--- src/rtl/write_back_stage.sv ---
// MEM/WB stage: retires ALU results immediately, waits (bounded) for load data,
// and drives one-cycle registered write pulses into the register file.
module write_back_stage #(
   parameter int DATA_WIDTH     = 32,
   parameter int REG_ADDR_WIDTH = 5,
   parameter int MEM_TIMEOUT    = 15,
   parameter int COUNT_WIDTH    = 16
) (
   input  logic                      clk,
   input  logic                      reset,
   input  logic                      inValid,
   output logic                      inReady,
   input  logic [1:0]                writeBackControlIn,
   input  logic [REG_ADDR_WIDTH-1:0] destRegister,
   input  logic [DATA_WIDTH-1:0]     aluResult,
   input  logic [DATA_WIDTH-1:0]     memReadData,
   input  logic                      memDataValid,
   input  logic                      flush,
   output logic                      regWrite,
   output logic [REG_ADDR_WIDTH-1:0] writeRegister,
   output logic [DATA_WIDTH-1:0]     writeData,
   output logic                      memTimeout,
   output logic [COUNT_WIDTH-1:0]    retiredCount
);

   localparam int WAIT_W = (MEM_TIMEOUT < 2) ? 1 : $clog2(MEM_TIMEOUT + 1);
   localparam logic [WAIT_W-1:0] WAIT_LAST = WAIT_W'(MEM_TIMEOUT - 1);
   localparam logic [REG_ADDR_WIDTH-1:0] REG_ZERO = {REG_ADDR_WIDTH{1'b0}};

   typedef enum logic [0:0] {
      IDLE     = 1'b0,
      WAIT_MEM = 1'b1
   } state_t;

   state_t                    state_r, state_nxt_s;
   logic [WAIT_W-1:0]         wait_cnt_r, wait_cnt_nxt_s;
   logic [REG_ADDR_WIDTH-1:0] load_dest_r, load_dest_nxt_s;
   logic                      reg_write_nxt_s;
   logic [REG_ADDR_WIDTH-1:0] write_reg_nxt_s;
   logic [DATA_WIDTH-1:0]     write_data_nxt_s;
   logic                      timeout_nxt_s;
   logic [COUNT_WIDTH-1:0]    count_nxt_s;

   assign inReady = (state_r == IDLE);

   // Next-state and next-output logic; flush overrides both acceptance and load completion.
   always_comb begin
      state_nxt_s      = state_r;
      wait_cnt_nxt_s   = wait_cnt_r;
      load_dest_nxt_s  = load_dest_r;
      reg_write_nxt_s  = 1'b0;
      write_reg_nxt_s  = writeRegister;
      write_data_nxt_s = writeData;
      timeout_nxt_s    = memTimeout;
      count_nxt_s      = retiredCount;
      if (flush) begin
         state_nxt_s = IDLE;
      end else begin
         case (state_r)
            IDLE: begin
               if (inValid) begin
                  if (writeBackControlIn == 2'b11) begin
                     load_dest_nxt_s = destRegister;
                     wait_cnt_nxt_s  = {WAIT_W{1'b0}};
                     state_nxt_s     = WAIT_MEM;
                  end else begin
                     // Loads without a write request retire like ALU ops with no write.
                     write_reg_nxt_s  = destRegister;
                     write_data_nxt_s = aluResult;
                     reg_write_nxt_s  = writeBackControlIn[1] & (destRegister != REG_ZERO);
                     count_nxt_s      = retiredCount + COUNT_WIDTH'(1);
                  end
               end else begin
                  state_nxt_s = IDLE;
               end
            end
            WAIT_MEM: begin
               if (memDataValid) begin
                  write_reg_nxt_s  = load_dest_r;
                  write_data_nxt_s = memReadData;
                  reg_write_nxt_s  = (load_dest_r != REG_ZERO);
                  count_nxt_s      = retiredCount + COUNT_WIDTH'(1);
                  state_nxt_s      = IDLE;
               end else if (wait_cnt_r == WAIT_LAST) begin
                  timeout_nxt_s = 1'b1;
                  state_nxt_s   = IDLE;
               end else begin
                  wait_cnt_nxt_s = wait_cnt_r + WAIT_W'(1);
               end
            end
            default: begin
               state_nxt_s = IDLE;
            end
         endcase
      end
   end

   // State and registered outputs; synchronous reset takes priority over everything.
   always_ff @(posedge clk) begin
      if (reset) begin
         state_r       <= IDLE;
         wait_cnt_r    <= {WAIT_W{1'b0}};
         load_dest_r   <= REG_ZERO;
         regWrite      <= 1'b0;
         writeRegister <= REG_ZERO;
         writeData     <= {DATA_WIDTH{1'b0}};
         memTimeout    <= 1'b0;
         retiredCount  <= {COUNT_WIDTH{1'b0}};
      end else begin
         state_r       <= state_nxt_s;
         wait_cnt_r    <= wait_cnt_nxt_s;
         load_dest_r   <= load_dest_nxt_s;
         regWrite      <= reg_write_nxt_s;
         writeRegister <= write_reg_nxt_s;
         writeData     <= write_data_nxt_s;
         memTimeout    <= timeout_nxt_s;
         retiredCount  <= count_nxt_s;
      end
   end

endmodule

--- config.mk ---
export PLATFORM = ihp-sg13g2
export DESIGN_NAME = write_back_stage
export DESIGN_NICKNAME = d
export VERILOG_FILES = /design/src/rtl/write_back_stage.sv
export SDC_FILE = /design/constraint.sdc
export NUM_CORES = 1
export LEC_CHECK = 0
export ABC_AREA = 1
export BUFFER_PORTS_ARGS = -buffer_cell sg13g2_buf_2
export CAP_MARGIN = 10
export CORE_UTILIZATION = 54
export CTS_BUF_LIST = sg13g2_buf_16
export CTS_CLUSTER_SIZE = 6
export DETAILED_ROUTE_END_ITERATION = 7
export HOLD_SLACK_MARGIN = 0.02
export PLACE_DENSITY = 0.87
export SLEW_MARGIN = 20
export SYNTH_ARGS = -nofsm -noshare
export SYNTH_HDL_FRONTEND = slang
export SYNTH_SLANG_ARGS = --single-unit
--- constraint.sdc ---
create_clock -name clk -period 3.1 [get_ports clk]
set_input_delay 0.155 -clock clk [delete_from_list [all_inputs] [get_ports clk]]
set_output_delay 0.155 -clock clk [all_outputs]
set_load 0.1 [all_outputs]
# ---- After elaboration in Yosys (flattened, before gate mapping)
# Index checks and enable logic that the tools add are counted.
dict set report word_totals {
  wordCells 55
  reg_bits 65
}
dict set report classes {
  bitwise_logic 4
  mux 26
  n_reduce_logical 7
  eq_ne 8
  addsub 2
}
# cell n
set op_table {}
lappend op_table {{32-bit 2-to-1 mux} 3}
lappend op_table {{32-bit case mux with 2 select lines} 1}
lappend op_table {{16-bit 2-to-1 mux} 3}
lappend op_table {{16-bit case mux with 2 select lines} 1}
lappend op_table {{16-bit by 1-bit adder with 16-bit output (second input constant)} 1}
lappend op_table {{4-bit 2-to-1 mux} 4}
lappend op_table {{5-bit 2-to-1 mux} 3}
lappend op_table {{4-bit AND reduction} 3}
lappend op_table {{2-bit != test (second input constant)} 5}
lappend op_table {{5-bit case mux with 2 select lines} 1}
lappend op_table {{5-bit nonzero test} 2}
lappend op_table {{4-bit case mux with 2 select lines} 1}
lappend op_table {{1-bit 2-to-1 mux} 7}
lappend op_table {{5-bit AND reduction} 1}
lappend op_table {{4-bit by 1-bit adder with 4-bit output (second input constant)} 1}
lappend op_table {{4-bit equality test (second input constant)} 1}
lappend op_table {{1-bit case mux with 2 select lines} 2}
lappend op_table {{1-bit NOT} 3}
lappend op_table {{2-bit equality test (second input constant)} 1}
lappend op_table {{2-bit by 1-bit != test with 1-bit output (second input constant)} 1}
lappend op_table {{2-bit OR reduction} 1}
lappend op_table {{1-bit AND} 1}

# ---- Logic depth before layout (Yosys ltp)
# Gate-level depths: netlist of run 1.
dict set report logic_depth {
  depth_word 5
  mapped_depth 13
  mapped_depth_nobuf 12
}

# ---- Worst setup path before layout of run 1
# Ideal clock, no wire load.
dict set report synth_path {
  path_kind {register to register}
  from {register retiredCount[3]}
  to {register retiredCount[13]}
  arrival_time_ps 1523
  n_path_buf 0
  slack_ps 1446
  path_stages_with_launch 10
  path_cell_list {dfrbpq_1 -> nand3_1 -> nor2_1 -> nand4_1 -> nor3_2 -> nand3_1 -> nor2_1 -> and2_1 -> nor2_1 -> nor3_1}
}
dict set report synth_between {
  elab_chain_cells 4
  word_cells_on_any_way 5
  classes_between {add/sub: 1; mux: 4}
}
# item line
set synth_lines {}
lappend synth_lines {{from (decl)} 23} ;# output logic [COUNT_WIDTH-1:0] retiredCount
lappend synth_lines {{from (signal assigned)} 108} ;# retiredCount <= {COUNT_WIDTH{1'b0}};
lappend synth_lines {{from (signal assigned)} 117} ;# retiredCount <= count_nxt_s;
lappend synth_lines {{16-bit by 1-bit adder with 16-bit output *} {71, 82}}
lappend synth_lines {{16-bit 2-to-1 mux} 62} ;# if (writeBackControlIn == 2'b11) begin
lappend synth_lines {{16-bit 2-to-1 mux} 61} ;# if (inValid) begin
lappend synth_lines {{16-bit case mux with 2 select lines *} 59} ;# case (state_r)
# Every way passes the cells marked *; elsewhere a longest branch is shown, timed or not. The select of a mux whose other input is x is not followed.
# A chain may end at the register's enable or synchronous reset.

# ---- Final worst setup path of run 1
dict set report layout_path {
  from {register state_r}
  to {register writeData[13]}
}
dict set report layout_between {
  elab_chain_cells 3
  word_cells_on_any_way 6
  classes_between {eq/ne: 3; mux: 1; bitwise: 1; reduce/logical: 1}
}
# item line
set layout_lines {}
lappend layout_lines {{from (decl)} 35} ;# state_t state_r, state_nxt_s;
lappend layout_lines {{from (signal assigned)} 110} ;# state_r <= state_nxt_s;
lappend layout_lines {{1-bit NOT} -}
lappend layout_lines {{2-bit != test (no line)} -}
lappend layout_lines {{4-bit AND reduction (no line)} -}
lappend layout_lines {{to (signal assigned)} 106} ;# writeData <= {DATA_WIDTH{1'b0}};
lappend layout_lines {{to (signal assigned)} 115} ;# writeData <= write_data_nxt_s;
lappend layout_lines {{to (decl)} 21} ;# output logic [DATA_WIDTH-1:0] writeData,
# Several ways; a longest one is shown, not always the timed one.

==> impl_metrics.env, run 1 <==
export IMPL_clkPwrFrac_pct=43.3
export IMPL_tightest_slew_ps=229
export IMPL_p_switching_uw=512
export IMPL_powerDensity_nw_per_um2=310
export IMPL_fillers=418
export IMPL_clkTransAtPathRegs_ps=20
export IMPL_hp_start="reset"
export IMPL_dieArea_um2=19100
export IMPL_fin_setup_tns_ps=0
export IMPL_arrival_ps=1900
export IMPL_max_slew_margin_pct=90.9
export IMPL_cts_tree="done"
export IMPL_clock_skew_final_ps=2.71
export IMPL_cts_buffers=17
export IMPL_avgSynthCellArea_um2=15.8
export IMPL_peakVddDrop_mv=3.26
export IMPL_p_leak_uw=0.174
export IMPL_synth_top_cell_area_share_pct=55.5
export IMPL_crit_type="reg2reg"
export IMPL_pin_count=132
export IMPL_rows=26
export IMPL_nWellTaps=0
export IMPL_antenna_cells=0
export IMPL_drive_gt1_share_pct=25.3
export IMPL_crit_path_frequent_cell="buf_1"
export IMPL_post_cts_repair_setup_buffers=0
export IMPL_area_growth_pct=44.4
export IMPL_root_buffer="buf_16"
export IMPL_synth_distinct_cells=21
export IMPL_p_comb_share_pct=10.2
export IMPL_dr_wl_metal4_um=440
export IMPL_place_area_um2=7440
export IMPL_fmax_mhz=546
export IMPL_routedWlPerCell_um=22.3
export IMPL_critical_path_cell_chain="inv_2 > nand3_1 > nand2_1 > nor2b_1 > buf_1 > buf_1 > buf_1 > buf_1 > buf_1 > o21ai_1 > a21oi_1"
export IMPL_overflow=0
export IMPL_finalWeightedCongestion=0.559
export IMPL_syn_inst=364
export IMPL_slew_viol_final=0
export IMPL_antenna_found_initial=0
export IMPL_ys_warn_count=1
export IMPL_layout_nets=663
export IMPL_post_route_util_pct=82.1
export IMPL_critPathCaptureType="flop"
export IMPL_fin_crit_sh_pct=59.0
export IMPL_worstSetupStartpointType="flop"
export IMPL_synth_largest_area_cell="dfrbpq_1"
export IMPL_hold_class="in2reg"
export IMPL_final_cells=600
export IMPL_wirelength_metal2_um=8010
export IMPL_cts_sinks=65
export IMPL_drtAntennaViolNets=0
export IMPL_insertion_delay_ps=210
export IMPL_status="finished with violations"
export IMPL_finalWirelength_um=13400
export IMPL_cts_max_path_buffers=2
export IMPL_grt_max_degree=17
export IMPL_ys_seq_area_share_pct=55.5
export IMPL_path_max_fanout=8
export IMPL_vias_per_cell=5.28
export IMPL_core_um2=10100
export IMPL_swShare_pct=19.9
export IMPL_required_ps=3170
export IMPL_grt_pass1_wl_um=20500
export IMPL_dr_wl_metal3_um=4940
export IMPL_drv_cap=0
export IMPL_port_buffers=131
export IMPL_hold_viol=0
export IMPL_drc=0
export IMPL_drt_initial_drc_count=173
export IMPL_power_frac_seq_pct=46.5
export IMPL_internal_power_uw=2060
export IMPL_whs_ps=131
export IMPL_drv_fanout=1
export IMPL_synth_seq_cells=65
export IMPL_setup_worst_path_start="state_r"
export IMPL_cpPeakStageDelay_ps=260
export IMPL_initial_core_util_pct=56.9
export IMPL_slowest_stage="dfrbpq_1"
export IMPL_die_h_um=138
export IMPL_synth_area_top_cells="dfrbpq_1, a21oi_1, o21ai_1"
export IMPL_fp_dieW_um=138
export IMPL_first_pass_iters=4
export IMPL_setup_violations=0
export IMPL_hpwl_um=10700
export IMPL_dp_cells=568
export IMPL_fin_area_um2=8290
export IMPL_synthesis_area_um2=5740
export IMPL_cts_resized_gates=0
export IMPL_htree_levels=4
export IMPL_vias=3169
export IMPL_grt_setup_unrepaired="no"
export IMPL_ctsHoldBuffers=0
export IMPL_reg2reg_from="state_r"
export IMPL_violations="fanout limit"
export IMPL_grt_pass1_vias=3163
export IMPL_grt_util_all_layers_pct=9.61
export IMPL_period_needed_ps=1830
final timing paths:
kind / end / cells past startpoint / slack, ps
max: writeData[13] / 11 / 1270
min: retiredCount[3] / 2 / 130
max reg2reg: writeData[13] / 11 / 1270
min reg2reg: writeRegister[4] / 2 / 290
synthesized netlist by cell type, drive strengths merged:
cell and n:
a21oi 82, dfrbpq 65, o21ai 48, nor2b 43
nor2 28, inv 24, buf 22, nor3 20
nand2 16, nand3 6, nand2b 3, nand4 3
and2 1, nand3b 1, nor4 1, tiehi 1
per-stage QoR:
step | worst slack (ps) | total power (uW)
final | 1270 | 2570
after global routing | 1060 | 2640
after detailed placement | 1350 | 1460
after floorplan | 1450 | 1380
after CTS | 1270 | 2580
after global placement | 1470 | 1450
cells in the final DEF, fill, tap and decap left out, drive strengths merged:
cell type	instances
and2	1
nand3	6
a21oi	82
nand4	3
o21ai	48
nand2b	3
nand3b	1
inv	39
nor2b	43
nor2	28
nor4	1
tiehi	65
nand2	16
nor3	20
buf	179
dfrbpq	65
cell type report:
cell class / count / area (um2) / share of cell area, %
Multi-Input combinational cell: 252 / 2240 / 27.0
Clock inverter: 15 / 81.6 / 0.985
Sequential cell: 65 / 3180 / 38.4
Timing Repair Buffer: 162 / 1410 / 17.0
Tie cell: 65 / 472 / 5.69
Clock buffer: 17 / 771 / 9.30
Inverter: 24 / 132 / 1.60
critical path, delay by kind of cell, from the launching register on:
kind            cells  cell delay (ps)
buf+inv             6              950
simple gates        3              310
flops               1              260
compound gates      2              170
flip-flops by register name, summed over array words and instances, names as in the netlist:
name,count
load_dest_r,5
memTimeout,1
regWrite,1
retiredCount,16
state_r,1
wait_cnt_r,4
writeData,32
writeRegister,5
power groups by stage:
stage	logic (uW)	clock network (uW)	registers (uW)
after global routing	277	1160	1200
final	261	1110	1190
after floorplan	69.2	0	1310
after global placement	252	0	1200
after CTS	259	1120	1190
after detailed placement	257	0	1200
cell families after synthesis:
| kind of cell | after synthesis | synth area share (%) |
|---|---|---|
| AO/OA/AOI/OAI | 130 | 20.5 |
| buffers and inverters | 46 | 5.50 |
| flip-flops | 65 | 55.5 |
| other | 1 | 0.126 |
| AND/OR/NAND/NOR | 122 | 18.4 |
routing by layer:
metal | track usage (%) | part of all wire, % | up-vias
Metal5 | 0 | 0.022 | -
Metal4 | 0.317 | 3.3 | 2
Metal3 | 12.8 | 37 | 82
Metal2 | 27.2 | 60 | 1406
Metal1 | - | - | 1679
No activity file was read; power rests on OpenSTA's default activity.
==> inputs of run 2 (changes only) <==
Settings changed: CORE_UTILIZATION 54 to 50, PLACE_DENSITY 0.87 to 0.81.
Clock period 3.1 ns to 1.8 ns, I/O delays scaled along.
==> impl_metrics.env, run 2 (synthesized netlist as in run 1, its figures left out) <==
export IMPL_vias_per_cell=5.14
export IMPL_routedWlPerCell_um=21.7
export IMPL_fillers=494
export IMPL_cts_buffers=17
export IMPL_fp_dieW_um=142
export IMPL_overflow=0
export IMPL_hpwl_um=10500
export IMPL_pin_count=132
export IMPL_first_pass_iters=4
export IMPL_layout_nets=667
export IMPL_worstSetupStartpointType="flop"
export IMPL_max_slew_margin_pct=90.9
export IMPL_fin_setup_tns_ps=0
export IMPL_setup_violations=0
export IMPL_clkTransAtPathRegs_ps=20
export IMPL_port_buffers=131
export IMPL_required_ps=1880
export IMPL_post_route_util_pct=76.5
export IMPL_initial_core_util_pct=52.8
export IMPL_drv_cap=0
export IMPL_grt_pass1_wl_um=20300
export IMPL_final_cells=604
export IMPL_die_h_um=142
export IMPL_clock_skew_final_ps=4.13
export IMPL_fmax_mhz=628
export IMPL_grt_pass1_vias=3179
export IMPL_antenna_found_initial=0
export IMPL_cts_tree="done"
export IMPL_powerDensity_nw_per_um2=532
export IMPL_regMostFlops="writeData"
export IMPL_violations="fanout limit"
export IMPL_drtAntennaViolNets=0
export IMPL_core_um2=10900
export IMPL_antenna_cells=0
export IMPL_rows=27
export IMPL_drt_initial_drc_count=168
export IMPL_status="finished with violations"
export IMPL_finalWeightedCongestion=0.571
export IMPL_cts_max_path_buffers=2
export IMPL_final_common_cell="buf_2"
export IMPL_peakVddDrop_mv=15.7
export IMPL_critPathCaptureType="flop"
export IMPL_root_buffer="buf_16"
export IMPL_fin_crit_sh_pct=88.4
export IMPL_holdPathStages=2
export IMPL_slew_viol_final=0
export IMPL_drive_gt1_share_pct=25.5
export IMPL_path_max_fanout=8
export IMPL_nWellTaps=0
export IMPL_hold_viol=0
export IMPL_largest_reg_flops=32
export IMPL_r2r_slack_ps=210
export IMPL_vias=3104
export IMPL_tightest_slew_ps=229
export IMPL_reg_largest_list="writeData x32, retiredCount x16"
export IMPL_period_needed_ps=1590
export IMPL_crit_type="reg2reg"
export IMPL_layout_common_cells="buf_2, a21oi_1, dfrbpq_1, tiehi, o21ai_1"
export IMPL_hold_class="in2reg"
export IMPL_reg2reg_depth=10
export IMPL_htree_levels=4
export IMPL_finalWirelength_um=13100
export IMPL_drc=0
export IMPL_insertion_delay_ps=210
export IMPL_cts_sinks=65
export IMPL_grt_util_all_layers_pct=9.00
export IMPL_grt_max_degree=17
export IMPL_area_growth_pct=45.0
export IMPL_p_leak_uw=0.218
export IMPL_whs_ps=62.1
export IMPL_dieArea_um2=20200
export IMPL_dp_cells=570
export IMPL_arrival_ps=1670
export IMPL_drv_fanout=1
[run 2: path summary, 6_finish.rpt]
check | end | from
worst min register to register | writeRegister[4] | writeRegister[4]
worst max register to register | writeData[16] | state_r
worst max-delay path | writeData[16] | state_r
worst min-delay path | memTimeout | reset
[run 2: timing repair]
item                       4_1_cts  5_1_grt
hold buffers                     0        0
setup endpoints to repair        0        9
resized for setup                0        1
setup buffers                    0        2
[run 2: critical path: stages (launching register included)]
cell and delay, ps:
dfrbpq_1 220, inv_2 50, nand3_1 70, nand2_1 80
nor2b_2 110, buf_1 190, buf_1 190, buf_1 170
buf_1 200, o21ai_1 100, a21oi_1 80
[run 2: through the flow]
step / instance area (um2) / setup WS (ps) / total power (uW)
floorplan: 6210 / 146 / 2380
global route: 8320 / -16.0 / 4540
global placement: 7450 / 312 / 2500
detailed placement: 7450 / 160 / 2510
CTS: 8300 / 125 / 4440
finish: 8320 / 208 / 4420
[run 2: final cells by class]
cell class / count / area [um2] / share of cell area, %
flip-flops and latches: 65 / 3180 / 38.3
multi-input cells: 252 / 2240 / 26.9
repair buffers: 166 / 1440 / 17.3
clock buffers: 17 / 771 / 9.26
tie cells: 65 / 472 / 5.67
inverters: 24 / 132 / 1.59
clock inverters: 15 / 81.6 / 0.981
[run 2: report_power, final]
| group | internal, uW | switching (uW) |
|---|---|---|
| Combinational | 124 | 326 |
| Clock | 1390 | 534 |
| Sequential | 2030 | 22.0 |
[run 2: metal layers]
layer,global-route usage (%),vias to the layer above,wire (um)
Metal3,12.0,60,4700
Metal2,25.5,1359,8170
Metal5,0,-,0
Metal1,-,1685,-
Metal4,0.0461,0,225
==> inputs of run 3 (changes only) <==
Settings changed: ABC_AREA 1 to 0, ABC_CLOCK_PERIOD_IN_PS set to 1800, CORE_UTILIZATION 50 to 52, PLACE_DENSITY 0.81 to 0.82.
==> impl_metrics.env, run 3 <==
export IMPL_overflow=0
export IMPL_crit_family="buffers and inverters"
export IMPL_root_buffer="buf_16"
export IMPL_synth_area_top_cells="dfrbpq_1, mux2_1, nor3_1"
export IMPL_yosysMostFrequentCell="nor3_1"
export IMPL_hpwl_um=12100
export IMPL_place_ws_ps=471
export IMPL_critPathCaptureType="flop"
export IMPL_ys_warn_count=1
export IMPL_port_buffers=131
export IMPL_drv_cap=0
export IMPL_post_route_worst_setup_slack_ps=488
export IMPL_tightest_slew_ps=324
export IMPL_drt_initial_drc_count=285
export IMPL_drive_gt1_share_pct=25.8
export IMPL_die_h_um=149
export IMPL_finalPower_uw=4480
export IMPL_synth_seq_cells=65
export IMPL_synth_largest_area_cell="dfrbpq_1"
export IMPL_nWellTaps=0
export IMPL_cts_sinks=65
export IMPL_drtAntennaViolNets=0
export IMPL_power_frac_seq_pct=45.8
export IMPL_drc=0
export IMPL_path_max_fanout=8
export IMPL_p_leak_uw=0.262
export IMPL_swShare_pct=20.4
export IMPL_avgSynthCellArea_um2=17.3
export IMPL_hold_class="in2reg"
export IMPL_holdPathStages=2
export IMPL_area_growth_pct=36.2
export IMPL_drv_fanout=1
export IMPL_setup_violations=0
export IMPL_powerDensity_nw_per_um2=489
export IMPL_layout_common_cells="buf_2, nor3_1, dfrbpq_1, tiehi, a21oi_1"
export IMPL_antenna_cells=0
export IMPL_cts_tree="done"
export IMPL_finalWeightedCongestion=0.583
export IMPL_largest_reg_flops=32
export IMPL_first_pass_iters=4
export IMPL_fin_setup_tns_ps=0
export IMPL_grt_setup_unrepaired="no"
export IMPL_synth_distinct_cells=29
export IMPL_slew_viol_final=0
export IMPL_finalWirelength_um=15400
export IMPL_max_slew_margin_pct=87.1
export IMPL_arrival_ps=1370
export IMPL_reg_largest_list="writeData x32, retiredCount x16"
export IMPL_dieArea_um2=22100
export IMPL_fmax_mhz=762
export IMPL_period_needed_ps=1310
export IMPL_rows=29
export IMPL_post_route_util_pct=73.8
export IMPL_cts_resized_gates=0
export IMPL_fin_crit_sh_pct=72.9
export IMPL_regMostFlops="writeData"
export IMPL_fp_dieW_um=149
export IMPL_status="finished with violations"
export IMPL_p_comb_share_pct=11.2
export IMPL_pin_count=132
export IMPL_cts_max_path_buffers=2
export IMPL_ys_flop_type="dfrbpq_1"
export IMPL_synthesis_area_um2=6730
export IMPL_netlist_top_cells_count="nor3_1, dfrbpq_1, a21oi_1"
export IMPL_grt_pass1_vias=3647
export IMPL_cpPeakStageDelay_ps=270
export IMPL_vias=3505
export IMPL_cp_buffers_inverters=2
export IMPL_required_ps=1860
export IMPL_antenna_found_initial=0
export IMPL_violations="fanout limit"
export IMPL_vias_per_cell=5.57
export IMPL_initial_core_util_pct=54.2
export IMPL_worstSetupStartpointType="flop"
export IMPL_insertion_delay_ps=210
export IMPL_peakVddDrop_mv=5.94
export IMPL_hold_viol=0
export IMPL_slowest_stage="a22oi_1"
export IMPL_ctsHoldBuffers=0
export IMPL_reg2reg_depth=6
export IMPL_post_cts_repair_setup_buffers=0
export IMPL_critical_path_cell_chain="nor2b_2 > a22oi_1 > buf_1 > buf_1 > nor3_1 > nor3_1"
export IMPL_ys_seq_area_share_pct=47.3
export IMPL_grt_pass1_wl_um=24300
export IMPL_grt_max_degree=17
export IMPL_internal_power_uw=3560
export IMPL_cts_buffers=17
export IMPL_crit_type="reg2reg"
export IMPL_layout_nets=692
export IMPL_grt_util_all_layers_pct=9.92
export IMPL_clkTransAtPathRegs_ps=20
export IMPL_clock_skew_final_ps=6.59
export IMPL_p_switching_uw=915
export IMPL_path_depth=6
export IMPL_syn_inst=390
export IMPL_clkPwrFrac_pct=43.0
export IMPL_synth_top_cell_area_share_pct=47.3
export IMPL_final_common_cell="buf_2"
export IMPL_htree_levels=4
export IMPL_core_um2=12400
export IMPL_routedWlPerCell_um=24.5
run 3: logic make-up after synthesis:
family / Yosys count / share of synthesized area (%)
flip-flops: 65 / 47.3
AND/OR/NAND/NOR: 165 / 23.4
AO/OA/AOI/OAI: 61 / 8.49
buffers and inverters: 48 / 7.20
other: 1 / 0.108
multiplexers: 50 / 13.5
run 3: worst paths after layout:
kind,startpoint,endpoint,slack [ps]
worst min-delay path,reset,writeData[24],40
worst max register to register,state_r,writeData[14],490
worst max-delay path,state_r,writeData[14],490
worst min register to register,memTimeout,memTimeout,280
run 3: power groups by stage:
| stage | sequential (uW) | combinational (uW) | clock (uW) |
|---|---|---|---|
| 3_3_place_gp | 2060 | 486 | 0 |
| 5_1_grt | 2060 | 538 | 2020 |
| 2_1_floorplan | 2250 | 185 | 0 |
| 6_report | 2050 | 501 | 1930 |
| 4_1_cts | 2050 | 499 | 1950 |
| 3_5_place_dp | 2070 | 497 | 0 |
run 3: through the flow:
step                      hold WS (ps)  instances  cell area (um2)
after floorplan                    196        454             7190
after global placement             247        597             8310
after detailed placement           250        597             8310
after CTS                         21.7        629             9170
after global routing              24.9        629             9170
final                             35.6        629             9170
run 3: per-layer routing:
layer   up-vias  track usage [%]  wire length (um)
Metal4        0            0.542               566
Metal1     1836                -                 -
Metal5        -                0                 0
Metal2     1583             27.2              8850
Metal3       86             13.6              5980
run 3: worst reg2reg max path, delay by kind of cell, from the launching register on:
family / cells / stage delay (ps)
simple gates: 3 / 270
buf+inv: 2 / 410
compound gates: 1 / 270
flops: 1 / 220
run 3: cell type report:
type,count,area [um2]
clock buffer,17,771
clock inverter,15,81.6
fill,575,3250
inverter,13,70.8
multi-input combinational,276,3050
sequential,65,3180
tie,65,472
timing repair buffer,178,1530
